Note: the PDK is modified. The flow below ran on IHP SG13G2 with a modified .lib file, in which the cells' delays, pin capacitances and power were randomly rescaled. The results are therefore not those of the original IHP SG13G2. The other PDK files (.lef, .gds, wire RC) are unchanged.

### config.mk
export PLATFORM = ihp-sg13g2
export DESIGN_NAME = interval_timer
export DESIGN_NICKNAME = d
export VERILOG_FILES = /design/src/rtl/interval_timer.sv
export SDC_FILE = /design/constraint.sdc
export NUM_CORES = 1
export LEC_CHECK = 0
export BUFFER_PORTS_ARGS = -buffer_cell sg13g2_buf_4
export CAP_MARGIN = 20
export CORE_AREA = 18 18 81 84
export DETAILED_ROUTE_END_ITERATION = 6
export DIE_AREA = 0 0 99 102
export GPL_TIMING_DRIVEN = 0
export LIB_FILES = /design/modified/sg13g2_stdcell_typ_1p20V_25C.lib
export PLACE_DENSITY = 0.55
export SLEW_MARGIN = 20
export SYNTH_ARGS = -nofsm -noshare
export SYNTH_HDL_FRONTEND = slang
export SYNTH_SLANG_ARGS = --single-unit
export TNS_END_PERCENT = 30
### constraint.sdc
create_clock -name CLK -period 0.8 [get_ports CLK]
set_input_delay 0.08 -clock CLK [delete_from_list [all_inputs] [get_ports CLK]]
set_output_delay 0.08 -clock CLK [all_outputs]
set_load 0.01 [all_outputs]
### src/rtl/interval_timer.sv
// Sequencing controller around an N-bit increment-by-one counter: start/stop/restart,
// terminal compare against a latched period, one-cycle TICK. All outputs registered.
// Latency: START seen at edge k gives BUSY=1, O=0 after edge k; TICK follows edge k+P+1.
module interval_timer #(
  parameter int N = 4
) (
  input  logic         CLK,
  input  logic         RESET,
  input  logic         START,
  input  logic         STOP,
  input  logic [N-1:0] PERIOD,
  input  logic         MODE,
  output logic [N-1:0] O,
  output logic         TICK,
  output logic         BUSY,
  output logic         DONE
);

  typedef enum logic [1:0] {
    S_IDLE = 2'd0,
    S_RUN  = 2'd1,
    S_DONE = 2'd2
  } state_t;

  state_t       state_q, state_d;
  logic [N-1:0] count_q, count_d;
  logic [N-1:0] per_q, per_d;
  logic         mode_q, mode_d;
  logic         tick_q, tick_d;
  logic         busy_q, busy_d;
  logic         done_q, done_d;
  logic         at_term;

  // Terminal compare uses the period latched at the last START, never the live input.
  assign at_term = (count_q == per_q);

  // Next-state logic; priority is STOP, then START, then terminal event, then increment.
  always_comb begin
    state_d = state_q;
    count_d = count_q;
    per_d   = per_q;
    mode_d  = mode_q;
    tick_d  = 1'b0;
    case (state_q)
      S_IDLE, S_DONE: begin
        if (STOP) begin
          state_d = S_IDLE;
        end else if (START) begin
          per_d   = PERIOD;
          mode_d  = MODE;
          count_d = '0;
          state_d = S_RUN;
        end
      end
      S_RUN: begin
        if (STOP) begin
          state_d = S_IDLE;
        end else if (START) begin
          // Restart still reports a terminal count that coincides with it.
          per_d   = PERIOD;
          mode_d  = MODE;
          count_d = '0;
          tick_d  = at_term;
        end else if (at_term) begin
          tick_d = 1'b1;
          if (mode_q) begin
            count_d = '0;
          end else begin
            state_d = S_DONE;
          end
        end else begin
          // Wrap cannot occur unnoticed: the compare fires at P before any overflow.
          count_d = count_q + N'(1);
        end
      end
      default: begin
        state_d = S_IDLE;
      end
    endcase
    busy_d = (state_d == S_RUN);
    done_d = (state_d == S_DONE);
  end

  // State and output registers with synchronous reset.
  always_ff @(posedge CLK) begin
    if (RESET) begin
      state_q <= S_IDLE;
      count_q <= '0;
      per_q   <= '0;
      mode_q  <= 1'b0;
      tick_q  <= 1'b0;
      busy_q  <= 1'b0;
      done_q  <= 1'b0;
    end else begin
      state_q <= state_d;
      count_q <= count_d;
      per_q   <= per_d;
      mode_q  <= mode_d;
      tick_q  <= tick_d;
      busy_q  <= busy_d;
      done_q  <= done_d;
    end
  end

  assign O    = count_q;
  assign TICK = tick_q;
  assign BUSY = busy_q;
  assign DONE = done_q;

endmodule
### ihp-sg13g2_excerpts/config.mk
# From ihp-sg13g2/config.mk (excerpt)
# A value set with ?= is a default, which the design's own settings replace.
export DONT_USE_CELLS += \
sg13g2_lgcp_1 \
sg13g2_sighold \
sg13g2_slgcp_1 \
sg13g2_dfrbp_2
export MIN_ROUTING_LAYER    ?= Metal2
export MAX_ROUTING_LAYER    ?= Metal5
### ihp-sg13g2_excerpts/tech.lef
# From ihp-sg13g2/lef/sg13g2_tech.lef (excerpt)
LAYER Metal1
  TYPE ROUTING ;
  DIRECTION HORIZONTAL ;
  PITCH 0.42 ;
  WIDTH 0.16 ;
END Metal1
LAYER Metal2
  TYPE ROUTING ;
  DIRECTION VERTICAL ;
  PITCH 0.48 ;
  WIDTH 0.20 ;
END Metal2
LAYER Metal3
  TYPE ROUTING ;
  DIRECTION HORIZONTAL ;
  PITCH 0.42 ;
  WIDTH 0.20 ;
END Metal3
LAYER Metal4
  TYPE ROUTING ;
  DIRECTION VERTICAL ;
  PITCH 0.48 ;
  WIDTH 0.20 ;
END Metal4
LAYER Metal5
  TYPE ROUTING ;
  DIRECTION HORIZONTAL ;
  PITCH 0.42 ;
  WIDTH 0.20 ;
END Metal5
# From ihp-sg13g2/lef/sg13g2_stdcell.lef (excerpt)
SITE CoreSite
  CLASS CORE ;
  SIZE 0.48 BY 3.78 ;
END CoreSite
### ihp-sg13g2_excerpts/setRC.tcl
# From ihp-sg13g2/setRC.tcl (excerpt)
# Resistance in kohm and capacitance in pF, per um of wire. Final timing uses extracted values instead.
set_layer_rc -layer Metal2 -resistance 2.53519E-03 -capacitance 1.69121E-04
set_layer_rc -layer Metal3 -resistance 1.54329E-03 -capacitance 1.82832E-04
set_layer_rc -layer Metal4 -resistance 6.31424E-04 -capacitance 1.66454E-04
set_layer_rc -layer Metal5 -resistance 6.84051E-04 -capacitance 8.57431E-05
set_wire_rc -signal -resistance 2.07259E-03 -capacitance 1.73072E-04
set_wire_rc -clock -resistance 2.48603E-03 -capacitance 1.44812E-04
### ihp-sg13g2_excerpts/modified/cells.lib
/* Modified .lib (not the original IHP SG13G2 values) */
/* An excerpt, not the whole library; the values are the modified ones that the flow read. It holds,
   for a selection of cell families, the type with the most total area after synthesis (run 1). It
   also covers part of the worst setup path after layout (run 1). Delay tables are given for some
   arcs of that path, cut to the rows and columns near its slews and loads. Where several tables fit
   an arc's edges, the slowest sets its delay; tables that set no delay on this path are left out.
   The other tables are samples, cut to their first index points. Other cells, attributes and tables
   are omitted. */
/* /design/modified/sg13g2_stdcell_typ_1p20V_25C.lib (modified) */
library (sg13g2_stdcell_typ_1p20V_25C) {
  delay_model : table_lookup;
  capacitive_load_unit (1,pf);
  leakage_power_unit : "1pW";
  time_unit : "1ns";
  voltage_unit : "1V";
  nom_voltage : 1.2;
  power_lut_template (POWER_7x7ds1) {
    variable_1 : input_transition_time;
    variable_2 : total_output_net_capacitance;
  }
  lu_table_template (TIMING_DELAY_7x7ds1) {
    variable_1 : input_net_transition;
    variable_2 : total_output_net_capacitance;
  }
  power_lut_template (passive_POWER_7x1ds1) {
    variable_1 : input_transition_time;
  }
  cell (sg13g2_a21o_1) {
    area : 12.7008;
    cell_leakage_power : 158.296;
    pin (X) {
      direction : "output";
      function : "((A1*A2)+B1)";
      timing () {
        related_pin : "A2";
        timing_sense : positive_unate;
        timing_type : combinational;
        when : "!B1";
        cell_rise (TIMING_DELAY_7x7ds1) {
          index_1 ("0.0186, 0.0966, 0.174");
          index_2 ("0.001, 0.0234, 0.039");
          values ( \
            "0.0533553, 0.0978251, 0.125485", \
            "0.0742839, 0.119021, 0.146679", \
            "0.0895677, 0.134995, 0.162699" \
          );
        }
      }
      internal_power () {
        related_pin : "B1";
        rise_power (POWER_7x7ds1) {
          index_1 ("0.0186, 0.0966");
          index_2 ("0.001, 0.0234");
          values ( \
            "0.0100102, 0.0106767", \
            "0.00943992, 0.0100056" \
          );
        }
      }
    }
    pin (A1) {
      direction : "input";
      capacitance : 0.00282628;
    }
    pin (A2) {
      direction : "input";
      capacitance : 0.00291963;
    }
    pin (B1) {
      direction : "input";
      capacitance : 0.0027369;
    }
  }
  cell (sg13g2_buf_1) {
    area : 7.2576;
    cell_leakage_power : 84.9441;
    pin (X) {
      direction : "output";
      function : "A";
      timing () {
        related_pin : "A";
        timing_sense : positive_unate;
        timing_type : combinational;
        cell_rise (TIMING_DELAY_7x7ds1) {
          index_1 ("0.0186, 0.0966, 0.174");
          index_2 ("0.001, 0.0234");
          values ( \
            "0.0347906, 0.0807205", \
            "0.058082, 0.10446", \
            "0.0726516, 0.119545" \
          );
        }
      }
    }
    pin (A) {
      direction : "input";
      capacitance : 0.00271607;
    }
  }
  cell (sg13g2_dfrbpq_1) {
    area : 48.9888;
    cell_leakage_power : 449.254;
    pin (Q) {
      direction : "output";
      function : "IQ";
      timing () {
        related_pin : "CLK";
        timing_sense : non_unate;
        timing_type : rising_edge;
        cell_rise (TIMING_DELAY_7x7ds1) {
          index_1 ("0.0186, 0.0966");
          index_2 ("0.0234, 0.039");
          values ( \
            "0.152874, 0.182762", \
            "0.179194, 0.209162" \
          );
        }
      }
    }
    pin (CLK) {
      direction : "input";
      capacitance : 0.00274198;
      internal_power () {
        rise_power (passive_POWER_7x1ds1) {
          index_1 ("0.0186, 0.0966, 0.174");
          values ( \
            "0.0173435, 0.016737, 0.0167784" \
          );
        }
      }
    }
    pin (D) {
      direction : "input";
      capacitance : 0.00140542;
    }
    pin (RESET_B) {
      direction : "input";
      capacitance : 0.00503579;
    }
    ff (IQ,IQN) {
      clear : "RESET_B'";
      clocked_on : "CLK";
      next_state : "D";
    }
  }
  cell (sg13g2_inv_1) {
    area : 5.4432;
    cell_leakage_power : 69.9336;
    pin (Y) {
      direction : "output";
      function : "!(A)";
      timing () {
        related_pin : "A";
        timing_sense : negative_unate;
        timing_type : combinational;
        cell_rise (TIMING_DELAY_7x7ds1) {
          index_1 ("0.0186, 0.0966");
          index_2 ("0.001, 0.0234, 0.039");
          values ( \
            "0.0180969, 0.0747093, 0.112761", \
            "0.0350534, 0.112094, 0.151661" \
          );
        }
      }
    }
    pin (A) {
      direction : "input";
      capacitance : 0.00329757;
    }
  }
  cell (sg13g2_mux2_1) {
    area : 18.144;
    cell_leakage_power : 197.071;
    pin (X) {
      direction : "output";
      function : "(!S*A0)+(S*A1)";
      timing () {
        related_pin : "A0";
        timing_sense : positive_unate;
        timing_type : combinational;
        cell_rise (TIMING_DELAY_7x7ds1) {
          index_1 ("0.0186, 0.0966, 0.174");
          index_2 ("0.001, 0.0234, 0.039");
          values ( \
            "0.0474351, 0.0898365, 0.116489", \
            "0.068758, 0.111359, 0.138069", \
            "0.083268, 0.126405, 0.153201" \
          );
        }
      }
      internal_power () {
        related_pin : "S";
        rise_power (POWER_7x7ds1) {
          index_1 ("0.0186, 0.0966, 0.174");
          index_2 ("0.001, 0.0234");
          values ( \
            "0.0147951, 0.0154155", \
            "0.0146463, 0.0152352", \
            "0.0145954, 0.0150689" \
          );
        }
      }
    }
    pin (A0) {
      direction : "input";
      capacitance : 0.00347569;
    }
    pin (A1) {
      direction : "input";
      capacitance : 0.00360576;
    }
    pin (S) {
      direction : "input";
      capacitance : 0.00631289;
    }
  }
  cell (sg13g2_nand2b_1) {
    area : 9.072;
    cell_leakage_power : 183.924;
    pin (Y) {
      direction : "output";
      function : "!(!A_N*B)";
    }
    pin (A_N) {
      direction : "input";
      capacitance : 0.00197312;
    }
    pin (B) {
      direction : "input";
      capacitance : 0.00266233;
    }
  }
  cell (sg13g2_nand2b_2) {
    area : 14.5152;
    pin (Y) {
      direction : "output";
      function : "!(!A_N*B)";
      timing () {
        related_pin : "A_N";
        timing_sense : positive_unate;
        timing_type : combinational;
        cell_rise (TIMING_DELAY_7x7ds1) {
          index_1 ("0.0186, 0.0966, 0.174");
          index_2 ("0.001, 0.0468, 0.078");
          values ( \
            "0.0366662, 0.0735642, 0.0970753", \
            "0.0579496, 0.0951869, 0.11871", \
            "0.0723287, 0.110177, 0.13361" \
          );
        }
      }
    }
    pin (A_N) {
      direction : "input";
      capacitance : 0.00193572;
    }
    pin (B) {
      direction : "input";
      capacitance : 0.00494178;
    }
  }
  cell (sg13g2_nor2b_1) {
    area : 9.072;
    cell_leakage_power : 144.586;
    pin (Y) {
      direction : "output";
      function : "!(A+!B_N)";
    }
    pin (A) {
      direction : "input";
      capacitance : 0.00283578;
    }
    pin (B_N) {
      direction : "input";
      capacitance : 0.00219795;
    }
  }
  cell (sg13g2_nor4_2) {
    area : 21.7728;
    pin (Y) {
      direction : "output";
      function : "!(A+B+C+D)";
      timing () {
        related_pin : "D";
        timing_sense : negative_unate;
        timing_type : combinational;
        cell_rise (TIMING_DELAY_7x7ds1) {
          index_1 ("0.0966, 0.174, 0.3294");
          index_2 ("0.001, 0.0468, 0.078");
          values ( \
            "0.0501916, 0.212008, 0.319554", \
            "0.0605578, 0.227845, 0.335287", \
            "0.0750572, 0.261226, 0.369306" \
          );
        }
      }
    }
    pin (A) {
      direction : "input";
      capacitance : 0.00558611;
    }
    pin (B) {
      direction : "input";
      capacitance : 0.00554565;
    }
    pin (C) {
      direction : "input";
      capacitance : 0.0055019;
    }
    pin (D) {
      direction : "input";
      capacitance : 0.00536795;
    }
  }
  cell (sg13g2_or3_1) {
    area : 12.7008;
    cell_leakage_power : 197.515;
    pin (X) {
      direction : "output";
      function : "(A+B+C)";
      timing () {
        related_pin : "A";
        timing_sense : positive_unate;
        timing_type : combinational;
        cell_rise (TIMING_DELAY_7x7ds1) {
          index_1 ("0.0186, 0.0966");
          index_2 ("0.001, 0.0234");
          values ( \
            "0.0535818, 0.109724", \
            "0.0875169, 0.143986" \
          );
        }
      }
    }
    pin (A) {
      direction : "input";
      capacitance : 0.00298336;
    }
    pin (B) {
      direction : "input";
      capacitance : 0.00290677;
    }
    pin (C) {
      direction : "input";
      capacitance : 0.00276354;
    }
  }
  cell (sg13g2_tiehi) {
    area : 7.2576;
    cell_leakage_power : 72.002;
    pin (L_HI) {
      direction : "output";
      function : "1";
    }
  }
  cell (sg13g2_xnor2_1) {
    area : 14.5152;
    cell_leakage_power : 296.046;
    pin (Y) {
      direction : "output";
      function : "!(A^B)";
      timing () {
        related_pin : "A";
        timing_sense : positive_unate;
        timing_type : combinational;
        when : "B";
        cell_rise (TIMING_DELAY_7x7ds1) {
          index_1 ("0.0966, 0.174");
          index_2 ("0.001, 0.0234");
          values ( \
            "0.083128, 0.138298", \
            "0.100084, 0.156143" \
          );
        }
      }
    }
    pin (A) {
      direction : "input";
      capacitance : 0.00528448;
    }
    pin (B) {
      direction : "input";
      capacitance : 0.00478301;
    }
  }
}
# results with the modified .lib
# After elaboration in Yosys (flattened, before gate mapping)

Cells that the tools add are included.

Multipliers: 0
Multiplexer cells: 16
Bitwise gates (word level): 2
Reductions and logical operators: 7
Shift operators: 0
Equal/unequal tests: 9
Divide/modulo/power cells: 0
Order comparisons: 0
Add/sub/neg operators: 1

Operators with widths:

| kind                  | number |
|---|---|
| $mux W4               | 6 |
| $mux W2               | 6 |
| $pmux W4 S2           | 1 |
| $ne A2 B2 Y1 const B  | 3 |
| $reduce_or A3 Y1      | 2 |
| $reduce_and A5 Y1     | 1 |
| $add A4 B1 Y4 const B | 1 |
| $eq A2 B1 Y1 const B  | 2 |
| $eq A2 B2 Y1 const B  | 2 |
| $eq A4 B4 Y1          | 1 |
| $ne A4 B4 Y1 const B  | 1 |
| $pmux W2 S2           | 1 |
| $reduce_and A3 Y1     | 1 |
| $logic_not A2 Y1      | 1 |
| $mux W1               | 2 |
| $not A1 Y1            | 2 |
| $reduce_bool A2 Y1    | 1 |
| $reduce_or A2 Y1      | 1 |

Register bits after elaboration: 14
RAM bits: 0
Bits in latches: 0
Memories: 0
Bits in read-only memories: 0
Logic and storage cells: 42
Input port bits: 9
Output and inout port bits: 7

# Depth between registers and ports, before layout

Gate-level depths: netlist (run 1).

Depth in word-level cells: 6
Depth in mapped cells: 5

# Least setup slack after synthesis (run 1)

OpenSTA, ideal clock, no wires.

Path type: register to register
Start point: register count_q[0], in the netlist O[0]
End point: register count_q[0], in the netlist O[0]
Path slack: 0.197 ns
Period minus slack after synthesis: 0.603 ns
Stages on the path, launching flop included: 6
Required time: 0.721 ns
Path buffers: 0
Arrival time: 0.524 ns
Path through: dfrbpq_1 xnor2_1 nand4_1 nor4_2 nand2b_2 a21o_1

Word-level cells in the longest chain between the ends: 5
Elaborated cells on any way between the ends: 8
Those cells by class: add/sub (1); eq/ne (2); mux (4); reduce/logical (1)

Ends and longest elaborated chain:

| element                                              | RTL line | text |
|---|---|---|
| from (decl)                                          | 26       | `logic [N-1:0] count_q, count_d;` |
| from (signal assigned)                               | 96       | `count_q <= count_d;` |
| $add A4 B1 Y4 / $eq A4 B4 Y1 (equally long branches) | 73, 35   |  |
| $mux W4                                              | 64       | `end else if (at_term) begin` |
| $mux W4                                              | 58       | `end else if (START) begin` |
| $mux W4                                              | 56       | `if (STOP) begin` |
| $pmux W4 S2                                          | 44       | `case (state_q)` |

Several ways; a longest one is shown, not always the timed one. The select of a mux whose other input is x is not followed.
A chain may end at the register's enable or synchronous reset.

# Worst setup path after layout (run 1)

Start point: register count_q[0], in the netlist O[0]
End point: register count_q[3], in the netlist O[3]

Same word-level chain as after synthesis.

# Use of the excerpt's cells after synthesis (run 1)

Instances and area:

| cell                         | number | area of all instances (um^2) |
|---|---|---|
| dfrbpq_1                     | 12     | 587.9 |
| mux2_1                       | 5      | 90.7 |
| a21o_1                       | 5      | 63.5 |
| xnor2_1                      | 4      | 58.1 |
| nor2b_1                      | 6      | 54.4 |
| nand2b_1                     | 5      | 45.4 |
| or3_1                        | 2      | 25.4 |
| nor4_2                       | 1      | 21.8 |
| buf_1                        | 2      | 14.5 |
| nand2b_2                     | 1      | 14.5 |
| tiehi                        | 1      | 7.3 |
| inv_1                        | 1      | 5.4 |
| types not in the excerpt (7) | 19     | 172.4 |
| all cells                    | 64     | 1161.2 |

# Slew, load and delay along the final worst setup path (run 1)

Extracted parasitics: loads include the wires, and delays are computed at the effective capacitance, not at the whole load.

Path type: register to register
Launch clock arrival: 0.1148 ns

Arc by arc:

| cell     | arc      | edges        | wire delay to the input (ns) | input transition (ns) | fanout | load capacitance (pF) | cell delay (ns) |
|---|---|---|---|---|---|---|---|
| dfrbpq_1 | CLK -> Q | rise -> rise | 0.0000                       | 0.0472                | 8      | 0.0337                | 0.1820 |
| xnor2_1  | A -> Y   | rise -> rise | 0.0006                       | 0.0980                | 1      | 0.0050                | 0.0933 |
| nand4_1  | C -> Y   | rise -> fall | 0.0000                       | 0.0604                | 5      | 0.0228                | 0.1448 |
| nor4_2   | D -> Y   | fall -> rise | 0.0004                       | 0.1481                | 1      | 0.0026                | 0.0628 |
| nand2b_2 | A_N -> Y | rise -> rise | 0.0000                       | 0.0580                | 4      | 0.0214                | 0.0638 |
| a21o_1   | A2 -> X  | rise -> rise | 0.0002                       | 0.0320                | 1      | 0.0041                | 0.0631 |

Arrival time: 0.7259 ns
Required time: 0.8394 ns
Path slack: 0.1134 ns

# results with the modified .lib
==> out/results.tsv, run 1 <==
stage	metric	value	unit
status	status	completed	
floorplan	core area	4010	um2
floorplan	# rows	17	
final_layout	ANT cells	0	
clocking	Root Buffer	buf_2	
floorplan	Starting Density	29.0	%
clocking	clock tree buffer depth	2	
grt	first-pass GRT wire length	3230	um
detailed_routing	TritonRoute pass-1 iters	4	
yosys	Yosys top cell area share	50.6	%
final_layout	Area Overhead vs Synth	28.6	%
sta	Worst Max-Slew Pin Slew	0.148	ns
placed_design	global placement routability congestion	0.471	
sta	Fin Hold WS	0.0615	ns
setup_path	crit path max fanout	8	
clocking	CTS resizes	0	
setup_path	Top delay family on crit path	simple AND/OR/NAND/NOR gates	
final_layout	Layout Nets	105	
clocking	CTS Hold Bufs	0	
clocking	setup bufs post-CTS	0	
detailed_routing	Post-Route WL	1850	um
yosys	commonest cells in the netlist	dfrbpq_1, nor2b_1	
detailed_routing	DR vias	475	
clocking	CTS buffer count	3	
yosys	most common cell in the netlist	dfrbpq_1	
setup_path	CP Capture Type	flop	
power_and_ir_drop	Pwr Density	1090	nW/um2
yosys	Most used DFF post-synth	dfrbpq_1	
floorplan	die height	102	um
setup_path	critical path, cell by cell	xnor2_1 > nand4_1 > nor4_2 > nand2b_2 > a21o_1	
sta	Max Slew Vio Count	0	
clocking	H-tree lvl count	1	
floorplan	Die Wd	99	um
sta	crit share post-route	85.8	%
setup_path	Critical Path AT	0.73	ns
floorplan	Die ar.	10100	um2
clocking	clock latency on the worst-skew pair	0.11	ns
setup_path	CP max stage cell	dfrbpq_1	
yosys	Yosys cell types	19	
setup_path	worst setup path category	reg -> reg	
detailed_routing	drt drc	0	
yosys	Synth Instances	64	
yosys	yosys warns	1	
power_and_ir_drop	Peak VDD IR	9080	uV
grt	grt ovf	0	
yosys	Synth Register Bits	12	
detailed_routing	average wire per standard cell	19.7	um
yosys	largest area contributor in the netlist	dfrbpq_1	
grt	largest net degree at the start of global routing	9	
placed_design	Port Buffers	15	
grt	vias in the first global route	512	
sta	# setup viols final	0	
setup_path	Crit path required time	0.84	ns
sta	RSZ-0062 raised after global routing	false	
sta	normalized max-slew margin	94.1	%
sta	Peak Freq	1460	MHz
sta	max-fanout violation count	0	
setup_path	CP bufs+invs	0	
floorplan	n_taps	0	
job	# Max-Cap Violations	0	
yosys	register area share after synthesis	50.6	%
sta	Hold Vio Cnt, Final	0	
placed_design	hpwl dp	1500	um
final_layout	filler cell count	268	
sta	skew final	0.000296	ns
yosys	area of the mapped netlist	1160	um2
sta	Final min period	0.687	ns
setup_path	critical path startpoint category	flop	
power_and_ir_drop	Lkg Pwr	196	nW
final_layout	share of layout cells above drive strength 1	21.3	%
clocking	TritonCTS clock tree	done	
detailed_routing	antenna-violating nets left	0	
clocking	clk slew on worst S/H paths	0.05	ns
yosys	Syn Area/Cell	18.1	um2
sta	Sum Neg Setup Slack	0	ns
grt	GRT Resource Usage Total	3.06	%
floorplan	Ports	16	
grt	initial antenna violation count	0	
detailed_routing	Starting DRT DRC Count	43	
worst_hold_path	worst hold path type	in -> reg	
setup_path	Worst path max stage delay	0.18	ns
detailed_routing	post-DR vias/cell	5.05	
clocking	clk sinks	12	
yosys	ranking of synthesized cells by area	dfrbpq_1, mux2_1, a21o_1	
==> cells by family (layout without fill, tap and decap cells) <==
kind of cell,Yosys count,count (layout),share of synthesized area (%)
muxes,5,5,7.81
AOI/OAI and AO/OA,9,9,8.59
buffers and inverters,3,22,1.72
other,1,12,0.625
and+or+nand+nor,30,30,25.6
DFF,12,12,50.6
xor gates and xnor gates,4,4,5.00
==> layout make-up <==
| type | instances | area, um2 | area share (%) |
|---|---|---|---|
| inverter | 1 | 5.44 | 0.365 |
| clock buffer | 3 | 27.2 | 1.82 |
| sequential | 12 | 588 | 39.4 |
| tie | 12 | 87.1 | 5.83 |
| timing repair buffer | 16 | 225 | 15.1 |
| multi-input combinational | 48 | 546 | 36.6 |
| buffer | 2 | 14.5 | 0.972 |
==> flip-flops by register name, indices dropped and copies added, names as in the netlist <==
signal	flops
O	4
per_q	4
mode_q	1
BUSY	1
TICK	1
DONE	1
==> through the flow <==
step / instance area [um2] / std cells / utilization, % / total power, mW / setup slack, ns
4_1_cts: 1490 / 94 / 37.2 / 1.64 / 0.106
3_5_place_dp: 1470 / 91 / 36.6 / 1.44 / 0.120
6_report: 1490 / 94 / 37.2 / 1.63 / 0.113
5_1_grt: 1490 / 94 / 37.2 / 1.67 / 0.0355
3_3_place_gp: 1460 / 90 / 36.4 / 1.44 / 0.129
2_1_floorplan: 1240 / 75 / - / 1.40 / 0.197
==> metal layers <==
layer	global-route usage [%]	routed length, um	vias up
Metal4	0	8	0
Metal1	-	-	279
Metal3	4.42	757	3
Metal5	0	0	-
Metal2	8.18	1090	193
==> worst paths after layout <==
kind               from    to  slack [ns]  cells past startpoint
setup / recovery   O[0]  O[3]        0.11                      5
hold / removal    START  DONE        0.06                      2
setup reg to reg   O[0]  O[3]        0.11                      5
hold reg to reg    DONE  DONE        0.23                      2
==> cell usage in the layout (no fill, tap or decap), types with 2 or more instances in the layout <==
master,n
tiehi,12
or3_1,2
dfrbpq_1,12
a21o_1,5
buf_2,3
a21oi_1,4
xnor2_1,4
buf_1,3
nand2_1,5
nor4_1,2
nor3_1,5
mux2_1,5
nand2b_1,5
buf_4,15
nor2b_1,6
==> report_power, final <==
part | total [mW] | switching, mW | internal [mW]
clock network | 0.199 | 0.123 | 0.0762
logic | 0.119 | 0.0448 | 0.0746
registers | 1.31 | 0.00819 | 1.30
total | 1.63 | 0.176 | 1.45
Power figures use the tool's default switching activity.
==> run 2, diff against run 1 <==
Settings changed: ABC_AREA from default to 1, PLACE_DENSITY 0.55 to 0.62.
# results with the modified .lib
==> out/results.tsv, run 2 <==
stage	metric	value	unit	change
yosys	largest area contributor in the netlist	dfrbpq_1		
yosys	Yosys top cell area share	42.2	%	-8.4 points
setup_path	Worst path max stage delay	0.16	ns	-0.02 ns
clocking	clk slew on worst S/H paths	0.05	ns	about the same
clocking	clock tree buffer depth	2		unchanged
detailed_routing	antenna-violating nets left	0		unchanged
clocking	setup bufs post-CTS	0		unchanged
setup_path	CP max stage cell	dfrbpq_1		
clocking	H-tree lvl count	1		unchanged
setup_path	worst setup path category	reg -> reg		
setup_path	critical path startpoint category	flop		
setup_path	Top delay family on crit path	buffers and inverters		
detailed_routing	WL Metal3	919	um	+21%
yosys	yosys warns	1		unchanged
yosys	most common cell in the netlist	nand2_1		
yosys	Synth Instances	105		+64%
job	# Max-Cap Violations	0		unchanged
final_layout	filler cell count	267		-0.37%
power_and_ir_drop	Pwr Density	989	nW/um2	-9.2%
detailed_routing	average wire per standard cell	17.5	um	-11%
floorplan	Ports	16		unchanged
sta	crit share post-route	74.7	%	-11 points
floorplan	Die ar.	10100	um2	unchanged
worst_hold_path	worst hold path type	in -> reg		
yosys	register area share after synthesis	42.2	%	-8.4 points
sta	max-fanout violation count	0		unchanged
grt	vias in the first global route	687		+34%
detailed_routing	drt drc	0		unchanged
sta	Max Slew Vio Count	0		unchanged
final_layout	Layout Nets	147		+40%
setup_path	crit path max fanout	8		unchanged
yosys	Yosys cell types	20		+1
setup_path	CP Capture Type	flop		
final_layout	commonest non-fill, non-tap cell in the layout	nand2_1		
sta	normalized max-slew margin	93.6	%	-0.51 points
grt	GRT Resource Usage Total	3.65	%	+0.59 points
floorplan	core area	4010	um2	unchanged
setup_path	Crit path required time	0.84	ns	about the same
yosys	Syn Area/Cell	13.3	um2	-27%
sta	Final min period	0.597	ns	-0.0892 ns
power_and_ir_drop	Peak VDD IR	5990	uV	-34%
placed_design	Port Buffers	15		unchanged
yosys	Most used DFF post-synth	dfrbpq_1		
floorplan	Starting Density	34.7	%	+5.7 points
clocking	clock latency on the worst-skew pair	0.12	ns	about the same
detailed_routing	TritonRoute pass-1 iters	4		unchanged
detailed_routing	DR vias	677		+43%
detailed_routing	Metal4 Wirelength	50	um	+530%
clocking	Root Buffer	buf_2		
clocking	clk sinks	12		unchanged
grt	grt ovf	0		unchanged
final_layout	share of layout cells above drive strength 1	33.1	%	+12 points
yosys	commonest cells in the netlist	nand2_1, dfrbpq_1, nor2_1		
sta	RSZ-0062 raised after global routing	false		
floorplan	# rows	17		unchanged
power_and_ir_drop	Lkg Pwr	177	nW	-9.9%
detailed_routing	Metal2 Wirelength	1400	um	+29%
sta	Hold Vio Cnt, Final	0		unchanged
grt	first-pass GRT wire length	3880	um	+20%
final_layout	most frequent cells in the layout	nand2_1, buf_4, dfrbpq_1, tiehi, nor2_1		
status	status	completed		
clocking	CTS Hold Bufs	0		unchanged
floorplan	Die Wd	99	um	unchanged
placed_design	hpwl dp	1960	um	+31%
sta	# setup viols final	0		unchanged
final_layout	ANT cells	0		unchanged
yosys	ranking of synthesized cells by area	dfrbpq_1, nand2_1, nor2_2		
clocking	CTS resizes	0		unchanged
setup_path	CP bufs+invs	2		+2
grt	initial antenna violation count	0		unchanged
sta	Sum Neg Setup Slack	0	ns	unchanged
clocking	TritonCTS clock tree	done		
power_and_ir_drop	Power, Total	1.71	mW	+5.3%
floorplan	die height	102	um	unchanged
placed_design	global placement routability congestion	0.455		-3.3%
sta	Worst Max-Slew Pin Slew	0.161	ns	+0.0128 ns
sta	skew final	0.00247	ns	+0.00217 ns
yosys	Synth Register Bits	12		unchanged
grt	largest net degree at the start of global routing	9		unchanged
detailed_routing	Post-Route WL	2380	um	+28%
setup_path	Critical Path AT	0.63	ns	-0.10 ns
floorplan	n_taps	0		unchanged
sta	Peak Freq	1670	MHz	+15%
final_layout	Area Overhead vs Synth	24.4	%	
detailed_routing	Starting DRT DRC Count	63		+47%
yosys	area of the mapped netlist	1390	um2	+20%
final_layout	post-layout util	43.2	%	+5.9 points
clocking	CTS buffer count	3		unchanged
setup_path	critical path, cell by cell	nand2_1 > nand3_1 > buf_4 > buf_1 > o21ai_1 > a21oi_1		
detailed_routing	post-DR vias/cell	4.98		-1.5%
[run 2: where the power goes]
part | switching, mW | total [mW] | internal (mW)
sequential | 0.0160 | 1.33 | 1.32
clock | 0.121 | 0.198 | 0.0762
combinational | 0.0954 | 0.181 | 0.0861
[run 2: through the flow]
step	setup slack, ns	instance area, um2	hold slack (ns)	instances
after global placement	0.267	1690	0.167	131
after CTS	0.192	1730	0.0389	136
after global routing	0.140	1730	0.0280	136
after floorplan	0.311	1470	0.115	116
after detailed placement	0.206	1700	0.168	133
final	0.203	1730	0.0450	136
[run 2: layout make-up]
| type | count | area, um2 | share of cell area, % |
|---|---|---|---|
| Multi-Input combinational cell | 76 | 684 | 39.5 |
| Sequential cell | 12 | 588 | 34.0 |
| Timing Repair Buffer | 17 | 232 | 13.4 |
| Inverter | 14 | 88.9 | 5.14 |
| Tie cell | 12 | 87.1 | 5.03 |
| Clock buffer | 3 | 27.2 | 1.57 |
| Buffer | 2 | 23.6 | 1.36 |
[run 2: worst reg2reg max path: stages, from the launching register on]
cell and delay, ns:
dfrbpq_1 0.16, nand2_1 0.05, nand3_1 0.03, buf_4 0.06, buf_1 0.12, o21ai_1 0.06, a21oi_1 0.04
[run 2: path summary, 6_finish.rpt]
path	startpoint	end	slack (ns)	cells after the start
min reg2reg	mode_q	mode_q	0.20	2
max	DONE	per_q[2]	0.20	6
max reg2reg	DONE	per_q[2]	0.20	6
min	RESET	BUSY	0.05	2
[run 2: logic make-up (layout without fill, tap and decap cells)]
group | Yosys count | count (layout) | share of synthesized area (%)
and+or+nand+nor | 65 | 65 | 42.0
buffers and inverters | 16 | 36 | 8.08
other | 1 | 12 | 0.522
AOI/OAI and AO/OA | 11 | 11 | 7.17
DFF | 12 | 12 | 42.2
[run 2: routing by layer]
layer | global-route usage (%) | part of all wire (%) | vias to the layer above
Metal1 | - | - | 386
Metal2 | 10.2 | 59 | 286
Metal3 | 4.98 | 39 | 5
Metal4 | 0 | 2.1 | 0
Metal5 | 0 | 0 | -
